<file path="config.mk">
export PLATFORM = ihp-sg13g2
export DESIGN_NAME = cenn_iter_ctrl
export DESIGN_NICKNAME = d
export VERILOG_FILES = /design/src/rtl/cenn_pkg.sv /design/src/rtl/cenn_wr_delay.sv /design/src/rtl/cenn_iter_ctrl.sv
export SDC_FILE = /design/constraint.sdc
export NUM_CORES = 1
export LEC_CHECK = 0
export ABC_AREA = 1
export BUFFER_PORTS_ARGS = -buffer_cell sg13g2_buf_2
export CORE_UTILIZATION = 30
export CTS_BUF_LIST = sg13g2_buf_4 sg13g2_buf_8
export CTS_CLUSTER_DIAMETER = 60
export DETAILED_ROUTE_END_ITERATION = 10
export SLEW_MARGIN = 20
export SYNTH_ARGS = -nofsm -noshare
export SYNTH_HDL_FRONTEND = slang
export SYNTH_SLANG_ARGS = --single-unit
</file>
<file path="constraint.sdc">
create_clock -name clk -period 1.65 [get_ports clk]
set_clock_uncertainty 0.2 [all_clocks]
set_input_delay 0.0825 -clock clk [delete_from_list [all_inputs] [get_ports clk]]
set_output_delay 0.0825 -clock clk [all_outputs]
set_load 0.005 [all_outputs]
</file>
<file path="src/rtl/cenn_pkg.sv">
// Shared state encoding and default sizing for the CeNN iteration sequencer
// and the datapath instance it drives.
package cenn_pkg;

    localparam int CENN_WIDTH    = 8;
    localparam int CENN_ADDR_W   = 10;
    localparam int CENN_N_PIX    = 1024;
    localparam int CENN_ITER_W   = 8;
    localparam int CENN_PIPE_LAT = 5;

    typedef enum logic [2:0] {
        IDLE,
        FILL,
        DRAIN,
        SWAP,
        DONE
    } cenn_state_t;

endpackage

</file>
<file path="src/rtl/cenn_wr_delay.sv">
// Write-back delay line: carries each read beat's {valid, addr} forward by
// PIPE_LAT cycles so the write lands when the datapath result for it is ready.
module cenn_wr_delay
    import cenn_pkg::*;
#(
    parameter int ADDR_W   = CENN_ADDR_W,
    parameter int PIPE_LAT = CENN_PIPE_LAT
) (
    input  logic              clk,
    input  logic              rst,
    input  logic              abort,
    input  logic              beat_valid,
    input  logic [ADDR_W-1:0] beat_addr,
    output logic              wr_en,
    output logic [ADDR_W-1:0] wr_addr
);

    logic [PIPE_LAT-1:0] valid_sr;
    logic [ADDR_W-1:0]   addr_sr [PIPE_LAT];

    // Abort flushes in-flight beats so no partial iteration is written back.
    always_ff @(posedge clk) begin
        if (rst || abort) begin
            valid_sr <= '0;
            for (int i = 0; i < PIPE_LAT; i++) begin
                addr_sr[i] <= '0;
            end
        end else begin
            valid_sr[0] <= beat_valid;
            addr_sr[0]  <= beat_addr;
            for (int i = 1; i < PIPE_LAT; i++) begin
                valid_sr[i] <= valid_sr[i-1];
                addr_sr[i]  <= addr_sr[i-1];
            end
        end
    end

    assign wr_en   = valid_sr[PIPE_LAT-1];
    assign wr_addr = addr_sr[PIPE_LAT-1];

endmodule

</file>
<file path="src/rtl/cenn_iter_ctrl.sv">
// Iteration sequencer: streams the state image through the CeNN datapath and
// writes results back to the opposite ping-pong bank, once per iteration.
module cenn_iter_ctrl
    import cenn_pkg::*;
#(
    parameter int WIDTH    = CENN_WIDTH,
    parameter int ADDR_W   = CENN_ADDR_W,
    parameter int N_PIX    = CENN_N_PIX,
    parameter int ITER_W   = CENN_ITER_W,
    parameter int PIPE_LAT = CENN_PIPE_LAT
) (
    input  logic              clk,
    input  logic              rst,
    input  logic              start,
    input  logic              abort,
    input  logic [ITER_W-1:0] n_iter,
    output logic              read_ready,
    output logic [ADDR_W-1:0] rd_addr,
    output logic              wr_en,
    output logic [ADDR_W-1:0] wr_addr,
    output logic              bank_sel,
    output logic [ITER_W-1:0] iter_cnt,
    output logic              busy,
    output logic              done
);

    localparam int                 DRAIN_W    = $clog2(PIPE_LAT + 1);
    localparam logic [ADDR_W-1:0]  LAST_ADDR  = ADDR_W'(N_PIX - 1);
    localparam logic [DRAIN_W-1:0] LAST_DRAIN = DRAIN_W'(PIPE_LAT - 1);

    if (N_PIX < 2 || N_PIX > (1 << ADDR_W) || PIPE_LAT < 1 || WIDTH < 1) begin : g_bad_params
        $error("cenn_iter_ctrl: illegal parameter combination");
    end

    cenn_state_t         state;
    cenn_state_t         state_nxt;
    logic [ADDR_W-1:0]   rd_addr_nxt;
    logic [DRAIN_W-1:0]  drain_cnt;
    logic [DRAIN_W-1:0]  drain_cnt_nxt;
    logic [ITER_W-1:0]   iter_tgt;
    logic [ITER_W-1:0]   iter_tgt_nxt;
    logic [ITER_W-1:0]   iter_cnt_nxt;
    logic [ITER_W-1:0]   iter_inc;
    logic                bank_sel_nxt;
    logic                beat_valid;
    logic [ADDR_W-1:0]   beat_addr;

    always_ff @(posedge clk) begin
        if (rst) begin
            state <= IDLE;
        end else begin
            state <= state_nxt;
        end
    end

    // Next-state and next-value logic; every output is registered from these.
    always_comb begin
        state_nxt     = state;
        rd_addr_nxt   = rd_addr;
        drain_cnt_nxt = drain_cnt;
        iter_tgt_nxt  = iter_tgt;
        iter_cnt_nxt  = iter_cnt;
        bank_sel_nxt  = bank_sel;
        iter_inc      = iter_cnt + ITER_W'(1);

        unique case (state)
            IDLE: begin
                if (start && !abort) begin
                    state_nxt     = FILL;
                    iter_tgt_nxt  = (n_iter == '0) ? ITER_W'(1) : n_iter;
                    iter_cnt_nxt  = '0;
                    rd_addr_nxt   = '0;
                    drain_cnt_nxt = '0;
                end
            end
            FILL: begin
                if (rd_addr == LAST_ADDR) begin
                    state_nxt     = DRAIN;
                    drain_cnt_nxt = '0;
                end else begin
                    rd_addr_nxt = rd_addr + ADDR_W'(1);
                end
            end
            DRAIN: begin
                if (drain_cnt == LAST_DRAIN) begin
                    state_nxt = SWAP;
                end else begin
                    drain_cnt_nxt = drain_cnt + DRAIN_W'(1);
                end
            end
            SWAP: begin
                bank_sel_nxt = ~bank_sel;
                rd_addr_nxt  = '0;
                if (iter_cnt != iter_tgt) begin
                    iter_cnt_nxt = iter_inc;
                end
                state_nxt = (iter_cnt_nxt == iter_tgt) ? DONE : FILL;
            end
            DONE: begin
                state_nxt = IDLE;
            end
            default: begin
                state_nxt = IDLE;
            end
        endcase

        // Cancel keeps the bank/iteration bookkeeping of the last swap that completed.
        if (abort && state != IDLE) begin
            state_nxt     = IDLE;
            rd_addr_nxt   = '0;
            drain_cnt_nxt = '0;
            iter_cnt_nxt  = iter_cnt;
            bank_sel_nxt  = bank_sel;
        end
    end

    always_ff @(posedge clk) begin
        if (rst) begin
            rd_addr    <= '0;
            drain_cnt  <= '0;
            iter_tgt   <= '0;
            iter_cnt   <= '0;
            bank_sel   <= 1'b0;
            read_ready <= 1'b0;
            busy       <= 1'b0;
            done       <= 1'b0;
        end else begin
            rd_addr    <= rd_addr_nxt;
            drain_cnt  <= drain_cnt_nxt;
            iter_tgt   <= iter_tgt_nxt;
            iter_cnt   <= iter_cnt_nxt;
            bank_sel   <= bank_sel_nxt;
            read_ready <= (state_nxt == FILL) || (state_nxt == DRAIN);
            busy       <= (state_nxt != IDLE);
            done       <= (state_nxt == DONE);
        end
    end

    // Only FILL beats carry real pixels; DRAIN beats enter the delay line as bubbles.
    assign beat_valid = (state == FILL);
    assign beat_addr  = beat_valid ? rd_addr : '0;

    cenn_wr_delay #(
        .ADDR_W   (ADDR_W),
        .PIPE_LAT (PIPE_LAT)
    ) u_wr_delay (
        .clk        (clk),
        .rst        (rst),
        .abort      (abort),
        .beat_valid (beat_valid),
        .beat_addr  (beat_addr),
        .wr_en      (wr_en),
        .wr_addr    (wr_addr)
    );

endmodule

</file>
==> results of run 1 <==
## power groups by stage
stage / Clock, mW / Sequential [mW] / Combinational [mW]
6_report: 1.29 / 3.00 / 0.241
4_1_cts: 1.34 / 3.00 / 0.219
5_1_grt: 1.41 / 3.00 / 0.269
2_1_floorplan: 0 / 3.02 / 0.125
3_3_place_gp: 0 / 3.02 / 0.185
3_5_place_dp: 0 / 3.02 / 0.190
## flip-flops by register name, summed over array words and instances (netlist names)
| signal | cells |
|---|---|
| u_wr_delay.addr_sr | 50 |
| rd_addr | 10 |
| iter_cnt | 8 |
| iter_tgt | 8 |
| u_wr_delay.valid_sr | 5 |
| drain_cnt | 3 |
| state | 3 |
| bank_sel | 1 |
| busy | 1 |
| read_ready | 1 |
## layer usage
metal / part of all wire, % / vias to the layer above
Metal1: - / 1631
Metal2: 58 / 1210
Metal3: 39 / 61
Metal4: 3.0 / 2
Metal5: 0.066 / -
## cell usage after synthesis, drive strengths merged
cell type | number | area [um^2]
nor4 | 1 | 10.9
nand4 | 6 | 65.3
nand3b | 1 | 12.7
dfrbpq | 90 | 4410
a21oi | 27 | 245
nor2 | 39 | 308
nand3 | 7 | 63.5
a22oi | 6 | 65.1
and3 | 1 | 12.7
nand2 | 42 | 356
nor2b | 47 | 426
tiehi | 1 | 7.26
inv | 54 | 296
a21o | 1 | 12.7
nor3 | 11 | 114
xnor2 | 13 | 189
o21ai | 12 | 109
a221oi | 4 | 58.1
buf | 17 | 123
nand2b | 3 | 27.2
## logic make-up (layout without fill, tap and decap cells)
logic type / Yosys count / after routing / share of synthesized area (%)
other: 1 / 90 / 0.105
flip-flops: 90 / 90 / 63.8
buffers and inverters: 71 / 205 / 6.06
AND/OR/NAND/NOR: 158 / 158 / 20.2
AO/OA/AOI/OAI: 50 / 50 / 7.09
XOR/XNOR: 13 / 13 / 2.73
## final timing paths
check	from	to	depth (start not counted)
worst max-delay path	rd_addr[1]$_SDFFE_PP0P_	rd_addr[0]$_SDFFE_PP0P_	14
worst min-delay path	u_wr_delay.addr_sr[0][27]$_SDFF_PP0_	u_wr_delay.addr_sr[0][37]$_SDFF_PP0_	1
worst min register to register	u_wr_delay.addr_sr[0][27]$_SDFF_PP0_	u_wr_delay.addr_sr[0][37]$_SDFF_PP0_	1
worst max register to register	rd_addr[1]$_SDFFE_PP0P_	rd_addr[0]$_SDFFE_PP0P_	14
## critical path: cells and delay by family, from the launching register on
| kind | cells | cell delay (ns) |
|---|---|---|
| flip-flops | 1 | 0.20 |
| buffers and inverters | 2 | 0.20 |
| AND/OR/NAND/NOR | 10 | 0.81 |
| AO/OA/AOI/OAI | 2 | 0.14 |
## final cells by class
class | instances | area share [%]
Sequential cell | 90 | 48.6
Clock buffer | 17 | 4.41
Timing Repair Buffer | 128 | 12.6
Clock inverter | 6 | 0.359
Tie cell | 90 | 7.18
Multi-Input combinational cell | 221 | 23.5
Inverter | 54 | 3.29
## repair_timing
item	4_1_cts	5_1_grt
pin swaps	15	15
hold buffers	13	0
hold endpoints to repair	17	0
setup buffers	15	19
gates resized for setup	7	23
setup endpoints to repair	6	19
## through the flow
stage	hold slack (ns)	cell area, um^2	utilization, %	instances	power, mW
after floorplan	-0.0577	7560	-	472	3.15
after global placement	0.0501	8130	36.5	539	3.21
after detailed placement	0.0489	8130	36.5	539	3.21
after CTS	0.0549	8900	39.9	590	4.55
after global routing	0.0535	9100	40.8	606	4.67
final	0.0550	9100	40.8	606	4.53
==> impl_metrics.toml, run 1 <==
[synth]
ys_seq_area_share_pct = 63.8
synth.cell_area_um2 = 6910
synth.avg_cell_area_um2 = 18.0
synth_cell_type_count = 24
syn_inst = 383
synth-seq-cells = 90
synth.yosys.warnings = 2

[clock_tree]
cts.htree.levels = 4
cts_buffers = 17
cts_tree = "built"
clk_pin_slew_worst_paths_ns = 0.03
clk_latency_ns = 0.22
clockRootBuffer = "buf_8"
cts_buffer_depth = 2
clock-sinks = 90

[sta]
fmax_ghz = 0.599
period_share_pct = 101
max_slew_margin_pct = 87.2
setup-violations-final = 8
fin_crit_ns = 1.67
tns_ns = -0.0823
hold_violations = 0
drv_fanout = 1
setup_ws_ns = -0.0193
slew_viol_final = 0
rsz0062_at_grt = "true"
tightest_slew_ns = 0.322

[worst_setup_path]
crit_chain = "nand2_2 > nor2_2 > nand2_2 > nor2_2 > nand2_2 > nor2_2 > nand2_2 > nor2_2 > nand3_1 > buf_1 > nand2_2 > buf_1 > o21ai_1 > a21oi_1"
worstSetupStartpointType = "flip-flop"
worstPathMaxFanout = 3
cp-end-kind = "flip-flop"
critical_path_class = "reg2reg"
timing.critical_path.mode_cell = "nand2_2"
r2r_slack_ns = -0.02
cp.required_ns = 1.54
slowest_stage = "dfrbpq_1"
crit_arrival_ns = 1.56
critPathMaxStageDelay_ns = 0.20

[finish]
drive_gt1_share_pct = 19.0
fillers = 1395
final_nets = 614
layout_common_cells = "tiehi (90), dfrbpq_1 (82), buf_1 (66)"
antenna_cells = 0
multiInputGateArea_um2 = 2140
area_growth_pct = 31.6
final_common_cell = "tiehi"
register_area_um2 = 4420

[outcome]
violations = "fanout limit, setup timing"
status = "finished, violations left"

[global_routing]
grt_start_max_net_pins = 17
busiest_layer = "Metal2"
metal2_usage_pct = 10.8
grt_pass1_wl_um = 16500
grt_usage_pct = 4.07
overflow = 0
antenna_found_initial = 0
grt_pass1_vias = 2852
use_metal3_pct = 5.95
grt_use_metal4_pct = 0

[routing]
wl_metal3_um = 4110
dr_wl_metal4_um = 320
drt_first_pass_iters = 4
wl_um = 10600
drc_errors = 0
routedWlPerCell_um = 17.5
initialDrtViolationCount = 162
wl_metal2_um = 6160
ant_nets = 0
vias = 2904
avgViaCountPerCell = 4.79

[power]
power.density_nw_per_um2 = 498
intPower_mw = 3.85
vdd_drop_max_mv = 5.69
p_sw_share_pct = 15.1
clockPowerShare_pct = 28.5
seq_power_share_pct = 66.2
comb_power_share_pct = 5.3
p_sw_mw = 0.683
leakage_nw = 860

[die]
n_tap_cell = 0
die_x_um = 187
die_area_um2 = 34900
die_y_um = 187
rows = 39
core_area_um2 = 22300
start_util_pct = 31.0
top_level_ports = 45

[job]
max-cap-violations = 0

[worst_hold_path]
hold_path.class = "reg2reg"

[placement]
dpl.hpwl_um = 7630
pre_cts_slack_ns = -0.0558
gp_congestion = 0.472
io_buffers = 44
Power figures use the tool's default switching activity.
==> inputs of run 2 (changes only) <==
==> constraint.sdc (replaced) <==
create_clock -name clk -period 1.8 [get_ports clk]
set_clock_uncertainty 0.2 [all_clocks]
set_input_delay 0.09 -clock clk [delete_from_list [all_inputs] [get_ports clk]]
set_output_delay 0.09 -clock clk [all_outputs]
set_load 0.005 [all_outputs]
==> impl_metrics.toml, run 2 (same netlist as run 1, synthesis figures left out) <==
[finish]
design_area_um2 = 8800
largest_reg_flops = 50
top_register = "u_wr_delay.addr_sr"
antenna_cells = 0
final_common_cell = "tiehi"
drive_gt1_share_pct = 17.5
final_nets = 585
reg.largest.list = "u_wr_delay.addr_sr x50, rd_addr x10"
area_growth_pct = 27.4
fin_util_pct = 39.5
layout_common_cells = "tiehi (90), dfrbpq_1 (83), inv_1 (58)"

[sta]
drv_fanout = 1
max_slew_margin_pct = 89.1
fin_crit_ns = 1.80
setup_ws_ns = -0.00202
hold_violations = 0
rsz0062_at_grt = "true"
slew_viol_final = 0
period_share_pct = 100
tns_ns = -0.00202
setup-violations-final = 1
tightest_slew_ns = 0.274
fmax_ghz = 0.555

[die]
core_area_um2 = 22300
n_tap_cell = 0
die_x_um = 187
die_area_um2 = 34900
top_level_ports = 45
die_y_um = 187
rows = 39
start_util_pct = 31.0

[clock_tree]
cts_buffers = 17
cts_tree = "built"
clk_pin_slew_worst_paths_ns = 0.03
clk_latency_ns = 0.22
cts.htree.levels = 4
clockRootBuffer = "buf_8"
clock-sinks = 90
cts_buffer_depth = 2

[job]
max-cap-violations = 0

[worst_setup_path]
cp-end-kind = "flip-flop"
crit_arrival_ns = 1.70
reg2reg_depth = 15
cp.required_ns = 1.70
worstPathMaxFanout = 5
worstSetupStartpointType = "flip-flop"
critical_path_class = "reg2reg"

[outcome]
status = "finished, violations left"
violations = "fanout limit, setup timing"

[routing]
ant_nets = 0
initialDrtViolationCount = 92
drt_first_pass_iters = 4
avgViaCountPerCell = 4.85
routedWlPerCell_um = 17.7
vias = 2799
drc_errors = 0
wl_um = 10200

[power]
vdd_drop_max_mv = 11.2
p_total_mw = 4.13
power.density_nw_per_um2 = 469
leakage_nw = 879

[placement]
dpl_cell_area_um2 = 8010
dpl.hpwl_um = 7630
io_buffers = 44
gp_congestion = 0.473

[global_routing]
overflow = 0
grt_start_max_net_pins = 17
grt_pass1_wl_um = 16200
antenna_found_initial = 0
grt_usage_pct = 4.01
grt_pass1_vias = 2826

[worst_hold_path]
hold_path.class = "reg2reg"
whs_path_depth = 1
-- run 2: changes by cell type in the layout (fill, tap and decap cells not counted), sizes merged --
cell         previous run  this run
buf                   132       106
dlygate4sd3            13        10
-- run 2: worst paths after layout --
| path | slack, ns | end | from |
|---|---|---|---|
| worst min register to register | 0.05 | u_wr_delay.addr_sr[0][22]$_SDFF_PP0_ | u_wr_delay.addr_sr[0][12]$_SDFF_PP0_ |
| worst min-delay path | 0.05 | u_wr_delay.addr_sr[0][22]$_SDFF_PP0_ | u_wr_delay.addr_sr[0][12]$_SDFF_PP0_ |
| worst max-delay path | -0.002 | busy$_SDFF_PP0_ | iter_cnt[7]$_SDFFE_PP0P_ |
| worst max register to register | -0.002 | busy$_SDFF_PP0_ | iter_cnt[7]$_SDFFE_PP0P_ |
-- run 2: layout make-up --
class                           instances  area [um^2]
Inverter                               54          298
Sequential cell                        90         4420
Multi-Input combinational cell        221         2100
Timing Repair Buffer                   99          900
Clock buffer                           17          401
Clock inverter                          6         32.7
Fill cell                            1390        13500
Tie cell                               90          653
-- run 2: repair_timing --
item                                    in CTS  in global routing
endpoints found under the setup margin       0                 16
setup buffers                                0                 20
endpoints found under the hold margin       20                  0
hold buffers                                10                  0
gates resized for setup                      0                 17
-- run 2: layer usage --
metal,wire (um),track usage [%],up-vias
Metal1,-,-,1571
Metal2,5730,9.81,1187
Metal3,4250,6.52,41
Metal4,233,0.0515,0
Metal5,0,0,-
-- run 2: report_power, final --
part / internal [mW] / switching [mW] / total, mW
clock network: 0.697 / 0.483 / 1.18
logic: 0.0752 / 0.123 / 0.198
registers: 2.74 / 0.00999 / 2.75
total: 3.51 / 0.616 / 4.13
-- run 2: worst max-delay path, cell delays in order (launching register included) --
cell and delay, ns:
dfrbpq_2 0.19, xnor2_1 0.13, nand2_1 0.06, nor2_2 0.04
nand2_2 0.06, nand4_1 0.17, nor3_2 0.20, buf_1 0.12
xnor2_1 0.10, nand2_2 0.06, nor2_2 0.06, nand2_2 0.08
nand2_2 0.05, nand2_2 0.05, nand2_2 0.05, nand3b_1 0.07
-- run 2: per-stage QoR --
stage	setup WS, ns	hold slack [ns]	instances
6_report	-0.00202	0.0544	577
5_1_grt	-0.121	0.0639	577
4_1_cts	0.0152	0.0566	557
3_5_place_dp	0.0254	0.0494	524
3_3_place_gp	0.0795	0.0496	524
2_1_floorplan	0.164	-0.0502	472
==> inputs of run 3 (changes only) <==
--- a/config.mk
+++ b/config.mk
@@ -8,9 +8,10 @@
 export ABC_AREA = 1
 export BUFFER_PORTS_ARGS = -buffer_cell sg13g2_buf_2
 export CORE_UTILIZATION = 30
-export CTS_BUF_LIST = sg13g2_buf_4 sg13g2_buf_8
+export CTS_BUF_LIST = sg13g2_buf_8
 export CTS_CLUSTER_DIAMETER = 60
 export DETAILED_ROUTE_END_ITERATION = 10
+export PLACE_DENSITY_LB_ADDON = 0.05
 export SLEW_MARGIN = 20
 export SYNTH_ARGS = -nofsm -noshare
 export SYNTH_HDL_FRONTEND = slang
==> impl_metrics.toml, run 3 (same netlist as run 1, synthesis figures left out) <==
[worst_setup_path]
critical_path_class = "reg2reg"
cp-end-kind = "flip-flop"
crit_arrival_ns = 1.65
cp.required_ns = 1.70
rr_startpoint = "iter_tgt[1]$_SDFFE_PP0P_"
crit_chain = "xnor2_1 > nand2_2 > nor2_2 > nand2_2 > nand4_1 > nor3_2 > buf_1 > xnor2_1 > nand2_2 > nor2_2 > nand2_2 > nand2_2 > nand2_2 > nand2_2 > nand3b_1"
worstSetupStartpointType = "flip-flop"
timing.critical_path.mode_cell = "nand2_2"
critPathMaxStageDelay_ns = 0.19
setup.worst_path.start = "iter_tgt[1]$_SDFFE_PP0P_"
slowest_stage = "dfrbpq_1"
worstPathMaxFanout = 6

[power]
vdd_drop_max_mv = 8.19
p_total_mw = 4.14
power.density_nw_per_um2 = 466
leakage_nw = 864

[sta]
fmax_ghz = 0.572
fin_crit_ns = 1.75
max_slew_margin_pct = 87.8
hold_violations = 0
drv_fanout = 1
setup-violations-final = 0
tightest_slew_ns = 0.306
rsz0062_at_grt = "true"
slew_viol_final = 0
setup_ws_ns = 0.0519
period_share_pct = 97.1

[finish]
top_register = "u_wr_delay.addr_sr"
multiInputGateArea_um2 = 2100
fin_util_pct = 39.9
final_nets = 597
reg.largest.list = "u_wr_delay.addr_sr x50, rd_addr x10"
register_area_um2 = 4420
area_growth_pct = 28.6
largest_reg_flops = 50
layout_common_cells = "tiehi (90), dfrbpq_1 (84), inv_1 (58)"
fillers = 1441
drive_gt1_share_pct = 17.1
antenna_cells = 0
final_common_cell = "tiehi"

[clock_tree]
cts_buffer_depth = 2
clk_latency_ns = 0.23
clockRootBuffer = "buf_8"
cts_buffers = 17
clk_pin_slew_worst_paths_ns = 0.03
clock-sinks = 90
cts.htree.levels = 4
cts_tree = "built"

[placement]
pre_cts_slack_ns = -0.00921
io_buffers = 44
gp_congestion = 0.479
dpl.hpwl_um = 7700

[global_routing]
antenna_found_initial = 0
grt_usage_pct = 4.28
grt_pass1_vias = 2946
grt_pass1_wl_um = 16700
overflow = 0
grt_start_max_net_pins = 17

[routing]
drt_first_pass_iters = 4
initialDrtViolationCount = 66
drc_errors = 0
wl_um = 10400
wl_metal3_um = 4730
routedWlPerCell_um = 17.6
avgViaCountPerCell = 4.72
ant_nets = 0
dr_wl_metal4_um = 57
vias = 2781
wl_metal2_um = 5600

[outcome]
violations = "fanout limit"
status = "finished, violations left"

[job]
max-cap-violations = 0

[die]
die_area_um2 = 34900
core_area_um2 = 22300
die_x_um = 187
rows = 39
n_tap_cell = 0
top_level_ports = 45
start_util_pct = 31.0
die_y_um = 187

[worst_hold_path]
hold_path_startpoint = "u_wr_delay.addr_sr[0][20]$_SDFF_PP0_"
hold_path.class = "reg2reg"
-- run 3: worst max-delay path, delay by kind of cell, from the launching register on --
| family | cells | cell delay (ns) |
|---|---|---|
| AND/OR/NAND/NOR | 12 | 0.89 |
| XOR/XNOR | 2 | 0.23 |
| flip-flops | 1 | 0.19 |
| buffers and inverters | 1 | 0.11 |
-- run 3: per-stage QoR --
step,hold slack [ns],std cells,setup TNS (ns),cell area (um^2)
finish,0.0565,589,0,8890
detailed placement,0.0480,527,-0.0143,8040
global placement,0.0486,527,0,8040
global route,0.0520,589,-0.356,8890
floorplan,-0.0502,472,0,7560
CTS,0.0569,564,0,8670
-- run 3: final timing paths --
path                                                to  depth (start not counted)  slack (ns)
setup / recovery                       busy$_SDFF_PP0_                         15        0.05
hold reg to reg   u_wr_delay.addr_sr[0][30]$_SDFF_PP0_                          1        0.06
setup reg to reg                       busy$_SDFF_PP0_                         15        0.05
hold / removal    u_wr_delay.addr_sr[0][30]$_SDFF_PP0_                          1        0.06
-- run 3: repair_timing --
item | 4_1_cts | 5_1_grt
pin swaps | 3 | 17
setup buffers | 4 | 25
endpoints found under the setup margin | 2 | 15
hold endpoints to repair | 19 | 0
resized for setup | 0 | 13
hold buffers | 10 | 0
-- run 3: routing by layer --
| metal | vias up | track usage (%) | part of all wire [%] |
|---|---|---|---|
| Metal1 | 1603 | - | - |
| Metal2 | 1158 | 9.82 | 54 |
| Metal3 | 20 | 7.52 | 46 |
| Metal4 | 0 | 0 | 0.55 |
| Metal5 | - | 0 | 0 |
-- run 3: power breakdown --
| part | internal, mW | switching (mW) |
|---|---|---|
| clock | 0.697 | 0.498 |
| combinational | 0.0760 | 0.122 |
| sequential | 2.74 | 0.0102 |
-- run 3: cell type report --
cell class | instances | share of cell area (%)
Sequential cell | 90 | 49.7
Multi-Input combinational cell | 221 | 23.6
Timing Repair Buffer | 111 | 11.1
Tie cell | 90 | 7.35
Clock buffer | 17 | 4.51
Inverter | 54 | 3.35
Clock inverter | 6 | 0.367
